File: config.mk
export PLATFORM = ihp-sg13g2
export DESIGN_NAME = div_restoring
export DESIGN_NICKNAME = d
export VERILOG_FILES = /design/src/rtl/div_restoring.sv
export SDC_FILE = /design/constraint.sdc
export NUM_CORES = 1
export LEC_CHECK = 0
export BUFFER_PORTS_ARGS = -buffer_cell sg13g2_buf_2
export CAP_MARGIN = 20
export CORE_ASPECT_RATIO = 2
export CORE_MARGIN = 20
export CORE_UTILIZATION = 50
export CTS_CLUSTER_SIZE = 4
export DETAILED_ROUTE_END_ITERATION = 10
export HOLD_SLACK_MARGIN = 0.06
export PLACE_DENSITY = 0.71
export SYNTH_ARGS = -nofsm -noshare
export SYNTH_HDL_FRONTEND = slang
export SYNTH_SLANG_ARGS = --single-unit
File: constraint.sdc
create_clock -name clk -period 5.75 [get_ports clk]
set_clock_uncertainty 0.1 [all_clocks]
set_input_delay 1.15 -clock clk [delete_from_list [all_inputs] [get_ports clk]]
set_output_delay 1.15 -clock clk [all_outputs]
set_load 0.005 [all_outputs]
File: src/rtl/div_restoring.sv
// Multi-cycle restoring divider (IDLE -> RUN -> DONE), one quotient bit per
// clock, MSB first. Each trial subtraction adds the ones-complement of the
// divisor with carry-in 1.
// Optional feature macro: DIV_SIGNED_EN adds the signed_op input for
// two's-complement truncating division. The core stays unsigned; sign
// handling happens at the IDLE->RUN and RUN->DONE transitions.
module div_restoring #(
  parameter int unsigned N = 32
) (
  input  logic         clk,
  input  logic         rst,
  input  logic         start,
`ifdef DIV_SIGNED_EN
  input  logic         signed_op,
`endif
  input  logic [N-1:0] dividend,
  input  logic [N-1:0] divisor,
  output logic         busy,
  output logic         done,
  output logic [N-1:0] quotient,
  output logic [N-1:0] remainder,
  output logic         div_by_zero
);

  localparam int unsigned CW = $clog2(N + 1);

  typedef enum logic [1:0] {
    IDLE = 2'd0,
    RUN  = 2'd1,
    DONE = 2'd2
  } state_t;

  state_t        state;
  logic [N-1:0]  r;      // partial remainder
  logic [N-1:0]  q;      // dividend shifting out / quotient shifting in
  logic [N-1:0]  d;      // latched divisor magnitude
  logic [CW-1:0] cnt;
  logic          neg_q;
  logic          neg_r;
  logic          dbz_c;

  logic [N:0]    shifted;
  logic [N:0]    t;
  logic          borrow;
  logic [N-1:0]  a_mag;
  logic [N-1:0]  b_mag;
  logic          a_neg;
  logic          b_neg;
  logic [N-1:0]  q_fix;
  logic [N-1:0]  r_fix;

  // Operand magnitudes and sign flags presented at the accepted start
  always_comb begin
    a_mag = dividend;
    b_mag = divisor;
    a_neg = 1'b0;
    b_neg = 1'b0;
`ifdef DIV_SIGNED_EN
    a_neg = signed_op & dividend[N-1];
    b_neg = signed_op & divisor[N-1];
    if (a_neg) a_mag = '0 - dividend;
    if (b_neg) b_mag = '0 - divisor;
`endif
  end

  // Trial subtraction. The full partial remainder is shifted (not just its
  // low N-1 bits) into an N+1-bit value: when the divisor exceeds 2^(N-1)
  // the remainder's top bit can be set, and bit N of the difference is then
  // still an exact borrow.
  always_comb begin
    shifted = {r, q[N-1]};
    t       = shifted + {1'b1, ~d} + {{N{1'b0}}, 1'b1};
    borrow  = t[N];
  end

  // Result sign correction; a zero divisor keeps the raw all-ones quotient
  always_comb begin
    q_fix = q;
    r_fix = r;
    if (neg_q && !dbz_c) q_fix = '0 - q;
    if (neg_r)           r_fix = '0 - r;
  end

  // Control FSM, iteration datapath and registered outputs
  always_ff @(posedge clk or posedge rst) begin
    if (rst) begin
      state       <= IDLE;
      r           <= '0;
      q           <= '0;
      d           <= '0;
      cnt         <= '0;
      neg_q       <= 1'b0;
      neg_r       <= 1'b0;
      dbz_c       <= 1'b0;
      busy        <= 1'b0;
      done        <= 1'b0;
      quotient    <= '0;
      remainder   <= '0;
      div_by_zero <= 1'b0;
    end else begin
      case (state)
        IDLE: begin
          done <= 1'b0;
          if (start) begin
            d     <= b_mag;
            r     <= '0;
            q     <= a_mag;
            cnt   <= '0;
            neg_q <= a_neg ^ b_neg;
            neg_r <= a_neg;
            dbz_c <= (divisor == '0);
            busy  <= 1'b1;
            state <= RUN;
          end
        end
        RUN: begin
          if (cnt == CW'(N)) begin
            quotient    <= q_fix;
            remainder   <= r_fix;
            div_by_zero <= dbz_c;
            done        <= 1'b1;
            state       <= DONE;
          end else begin
            if (borrow) r <= shifted[N-1:0];
            else        r <= t[N-1:0];
            q   <= {q[N-2:0], ~borrow};
            cnt <= cnt + 1'b1;
          end
        end
        DONE: begin
          done  <= 1'b0;
          busy  <= 1'b0;
          state <= IDLE;
        end
        default: begin
          done  <= 1'b0;
          busy  <= 1'b0;
          state <= IDLE;
        end
      endcase
    end
  end

endmodule
==> results.tsv, run 1 <==
stage	metric	value	unit
run_status	outcome	complete, but fails checks	
run_status	failing checks	fanout limit	
clocking	H-tree levels	5	
timing	relative slew slack	81.13	%
yosys	top post-synthesis cells by area	dfrbpq_1 52%, o21ai_1 6.9%, nand2_1 4.9%	
timing	final hold viol count	0	
clocking	root buf cell	buf_8	
yosys	Yosys Warn Count	1	
floorplanning	# IOs	134	
placement	hpwl dp	26730	um
yosys	count leader, synth	dfrbpq_1	
layout	Layout fillers	1688	
global_route	vias in the first global route	7470	
timing	max-fanout violation count	1	
worst_setup_path	kind of critical path	register to register	
route	vias	7692	
layout	share of cells above drive strength 1	15.88	%
timing	fin crit share	63.93	%
route	final WL	33990	um
yosys	sequential area share after synthesis	51.52	%
layout	antenna cells	0	
placement	I/O Buffers	133	
route	wire per inst	28.71	um
floorplanning	DIE WIDTH	167.9	um
worst_setup_path	R2R depth	17	
timing	Hold WS	180.0	ps
global_route	global-route wire length before repair	52010	um
clocking	Skew-Pair Late Insertion Delay	370	ps
worst_setup_path	CP startpoint kind	register	
worst_hold_path	Hold WC Path Type	register to register	
route	Iteration-0 DRC Markers	432	
clocking	CTS buffer count	49	
worst_setup_path	CP required	5890	ps
worst_setup_path	crit path launch	q[31]	
run	max-cap viol count	0	
route	DRT antenna net count	0	
worst_setup_path	worst flop-to-flop path endpoint	r[11]	
clocking	Hold Buf Count CTS	0	
global_route	grt ovf	0	
yosys	most common flop cell mapped by yosys	dfrbpq_1	
layout	Area Overhead vs Synth	16.41	%
worst_setup_path	critical path fanouts, max	8	
yosys	Synth area leader	dfrbpq_1	
yosys	mapped cell area	16360	um2
power	static leakage	0.9199	uW
power	Power Density	310.6	nW/um2
yosys	most frequent cells after synthesis	172 x dfrbpq_1, 124 x o21ai_1, 110 x nand2_1	
timing	setup violators final	0	
timing	max-slew violations	0	
clocking	CTS tree	done	
yosys	Post-Syn Instances	980	
timing	Slew @ Worst Pin	473.1	ps
worst_setup_path	CP Capture Type	register	
clocking	clock sinks	172	
route	drt first pass iters	4	
worst_setup_path	CP arrival	3810	ps
timing	RSZ-0062 raised after global routing	false	
clocking	PostCTS Resize Cnt	0	
yosys	Synth top area share	51.52	%
floorplanning	number of cell rows	66	
route	DR WL Metal3	14040	um
timing	Period minus WS final	3676	ps
worst_hold_path	hold_sp	quotient[5]	
layout	Nets	1241	
placement	gpl congestion	0.5317	
yosys	post-synth cell types	32	
route	wl on Metal2	18650	um
timing	Setup TNS Final	0	ps
clocking	postcts setup bufs	0	
worst_setup_path	Critical R2R Launch	q[31]	
global_route	GRT Overall Usage	9.165	%
floorplanning	Die ar.	49660	um2
yosys	count of state elements after synthesis	172	
floorplanning	Core Box Area	31850	um2
global_route	initial antenna violation count	0	
clocking	Clock transition at path regs	30	ps
route	DRC	0	
yosys	Synthesized Nets	1047	
clocking	clk buf depth	3	
worst_setup_path	end of the critical path	r[11]	
global_route	largest net degree at the start of global routing	17	
timing	maximum clock frequency	272.0	MHz
floorplanning	starting density of the core	51.34	%
floorplanning	tap cells	0	
yosys	Mean Syn Cell Area	16.69	um2
route	DR vias/cell	6.497	
power	VDD IR max	0.005418	V
worst_setup_path	setup slack, reg-to-reg	2070	ps
floorplanning	Die Ht	295.8	um
route	Metal4 wire length	1299	um
worst max-delay path, stage by stage (launching register included):
cell and delay (ps):
dfrbpq_1 220, nand2b_2 140, a221oi_1 90, a22oi_1 220
a221oi_1 270, nor4_2 230, o21ai_1 100, a221oi_1 420
a221oi_1 250, nor4_2 250, nor4_2 90, xnor2_1 230
buf_1 220, buf_1 170, buf_1 170, buf_1 170
or4_1 120, nand4_1 90
cells by family after synthesis:
family / Yosys count / share of synthesized area [%]
mux: 42 / 4.660
compound gates: 216 / 13.14
flops: 172 / 51.52
buf+inv: 151 / 7.012
simple gates: 365 / 20.65
xor+xnor: 34 / 3.018
cells in the final DEF (no fill, tap or decap), drive strengths merged:
cell    synthesis  routed
buf            88     280
nor3           15      15
mux2           42      42
a21o           11      11
nand2b         25      25
nand4          27      27
nand3          65      65
or4            28      28
dfrbpq        172     172
xnor2          26      26
o21ai         124     124
or2             7       7
xor2            8       8
and3            3       3
a221oi         14      14
or3             4       4
nand2         110     110
nor2b          24      24
a21oi          26      26
and2            2       2
nor2           34      34
nand3b          5       5
a22oi          41      41
nor4           16      16
inv            63      75
stage by stage:
stage,util (%),worst slack (ps),instance area [um2],cells,power [uW]
after floorplan,-,1369,16360,980,4269
after global placement,54.84,2266,17470,1123,4627
after detailed placement,54.84,2124,17470,1123,4680
after CTS,59.77,2109,19040,1184,5919
after global routing,59.77,1657,19040,1184,6244
final,59.77,2074,19040,1184,5913
area by class of cell:
cell class,instances,area (um2),share of cell area (%)
Timing Repair Buffer,231,1918,10.07
Sequential cell,172,8426,44.26
Multi-Input combinational cell,657,6782,35.62
Inverter,63,342.9,1.801
Clock buffer,49,1504,7.901
Clock inverter,12,65.32,0.3431
metal layers:
layer / vias up / share of wire [%] / track usage, %
Metal5: - / 0 / 0
Metal1: 3966 / - / -
Metal3: 229 / 41 / 12.82
Metal4: 0 / 3.8 / 0.2974
Metal2: 3497 / 55 / 24.95
flip-flops by register name (all words and copies together), names as in the netlist:
name         flops
remainder       32
q               32
d               32
state            2
busy             1
div_by_zero      1
cnt              6
quotient        32
dbz_c            1
done             1
r               32
worst min-delay path by stage:
| stage | endpoint | slack (ps) | cells after the start |
|---|---|---|---|
| 2_1_floorplan | quotient[10] | 170 | 2 |
| 3_3_place_gp | quotient[16] | 170 | 2 |
| 3_5_place_dp | quotient[11] | 170 | 2 |
| 4_1_cts | quotient[5] | 180 | 2 |
| 5_1_grt | quotient[13] | 200 | 2 |
| 6_report | quotient[5] | 180 | 2 |
where the power goes:
part | switching, uW | total (uW) | internal (uW)
Sequential | 284 | 2650 | 2370
Clock | 398 | 1230 | 831
Combinational | 1130 | 2030 | 897
(Power assumes the default switching activity.)
==> run 2, diff against run 1 <==
clock period = 3.4 ns   (was 5.75 ns; I/O delays follow)
==> results.tsv, run 2 (synthesized netlist as in run 1, its figures left out) <==
stage	metric	value	unit
clocking	Skew-Pair Late Insertion Delay	370	ps
worst_setup_path	CP max stage cell	a221oi_1	
power	clock share of power	20.5	%
floorplanning	tap cells	0	
timing	max-slew violations	0	
floorplanning	Die Ht	295.8	um
worst_setup_path	critical-path cell list	nand2b_2, a221oi_1, a22oi_1, a221oi_1, nor4_2, o21ai_1, a221oi_1, buf_1, a21oi_1, a21oi_1, nor4_2, xnor2_1, buf_8, buf_1, buf_1, or4_1, nand4_1	
floorplanning	DIE WIDTH	167.9	um
worst_setup_path	Largest delay share family, worst path	compound AO/OA/AOI/OAI gates	
layout	final core occ	60.03	%
power	internal power	6979	uW
global_route	initial antenna violation count	0	
floorplanning	starting density of the core	51.34	%
layout	Layout fillers	1663	
global_route	global-route wire length before repair	52860	um
global_route	vias in the first global route	7581	
clocking	H-tree levels	5	
timing	final hold viol count	0	
global_route	grt ovf	0	
run_status	outcome	complete, but fails checks	
power	Logic pwr share	34.7	%
route	wl on Metal2	18450	um
run_status	failing checks	fanout limit	
clocking	CTS tree	done	
layout	Seq. cell area	8426	um2
placement	I/O Buffers	133	
placement	hpwl dp	27080	um
clocking	postcts setup bufs	0	
worst_setup_path	instance count on the critical path	17	
worst_hold_path	Hold WC Path Type	register to register	
floorplanning	# IOs	134	
layout	Nets	1250	
clocking	clk buf depth	3	
worst_setup_path	CP arrival	3210	ps
worst_setup_path	CP required	3540	ps
route	Metal4 wire length	1770	um
worst_setup_path	kind of critical path	register to register	
worst_setup_path	setup slack, reg-to-reg	340	ps
timing	max-fanout violation count	1	
global_route	GRT Overall Usage	9.277	%
power	Power Density	526.9	nW/um2
worst_setup_path	critical path fanouts, max	8	
route	drt first pass iters	4	
timing	Slew @ Worst Pin	424.9	ps
timing	maximum clock frequency	326.4	MHz
route	DR WL Metal3	14080	um
power	sw frac	30.73	%
timing	Setup TNS Final	0	ps
clocking	Clock transition at path regs	30	ps
route	DRT antenna net count	0	
placement	gpl congestion	0.5316	
timing	fin crit share	90.10	%
timing	RSZ-0062 raised after global routing	false	
clocking	Hold Buf Count CTS	0	
clocking	root buf cell	buf_8	
floorplanning	Die ar.	49660	um2
global_route	largest net degree at the start of global routing	17	
floorplanning	number of cell rows	66	
worst_setup_path	max incr delay on CP	410	ps
route	final WL	34300	um
layout	share of cells above drive strength 1	15.93	%
clocking	CTS buffer count	49	
layout	leading cell type in the layout, fill and taps excluded	dfrbpq_1	
worst_setup_path	R2R depth	17	
power	Seq pwr share	44.8	%
worst_hold_path	Hold Path Depth	2	
run	max-cap viol count	0	
layout	antenna cells	0	
timing	relative slew slack	83.05	%
layout	Area Overhead vs Synth	16.92	%
worst_setup_path	CP startpoint kind	register	
power	VDD IR max	0.008703	V
power	Sw Pwr	3096	uW
timing	Period minus WS final	3063	ps
route	wire per inst	28.75	um
route	Iteration-0 DRC Markers	538	
route	vias	7809	
clocking	PostCTS Resize Cnt	0	
route	DR vias/cell	6.546	
worst_setup_path	CP Buf/Inv Count	4	
layout	Multi-input gate area	6782	um2
worst_setup_path	CP Capture Type	register	
clocking	clock sinks	172	
power	static leakage	0.9180	uW
timing	Hold WS	181.6	ps
route	DRC	0	
timing	setup violators final	0	
layout	commonest cells after routing, fill and taps aside	172 x dfrbpq_1, 133 x buf_2, 124 x o21ai_1	
floorplanning	Core Box Area	31850	um2
[run 2: layer usage]
metal	share of wire, %	GRT usage (%)
Metal2	54	25.13
Metal3	41	13.10
Metal5	0	0
Metal4	5.2	0.2613
[run 2: worst paths after layout]
| path | to | start |
|---|---|---|
| setup / recovery | r[19] | q[31] |
| hold / removal | quotient[20] | quotient[20] |
| setup reg to reg | r[19] | q[31] |
| hold reg to reg | quotient[20] | quotient[20] |
| max in group asynchronous | quotient[10] | rst |
| min in group asynchronous | r[28] | rst |
[run 2: cell type report]
class	instances	share of cell area [%]
clock buffers	49	7.866
multi-input cells	657	35.47
repair buffers	240	10.46
inverters	63	1.803
flip-flops and latches	172	44.06
clock inverters	12	0.3416
[run 2: metrics by stage]
step / setup WS (ps) / power (uW) / cell area [um2] / std cells
3_5_place_dp: 348.5 / 7991 / 17550 / 1132
2_1_floorplan: 924.3 / 7202 / 16360 / 980
4_1_cts: 355.8 / 10080 / 19120 / 1193
6_report: 336.6 / 10080 / 19120 / 1193
3_3_place_gp: 409.0 / 7902 / 17550 / 1132
5_1_grt: 82.33 / 10650 / 19120 / 1193
[run 2: power by group through the flow]
stage | clock, uW | sequential (uW) | combinational [uW]
finish | 2070 | 4510 | 3500
global route | 2180 | 4590 | 3890
CTS | 2090 | 4510 | 3480
detailed placement | 0 | 4530 | 3460
global placement | 0 | 4510 | 3390
floorplan | 0 | 4260 | 2940
[run 2: tightest hold or removal path: stages, from the launching register on]
cell,delay (ps)
dfrbpq_1,170
nand2_1,40
o21ai_1,40
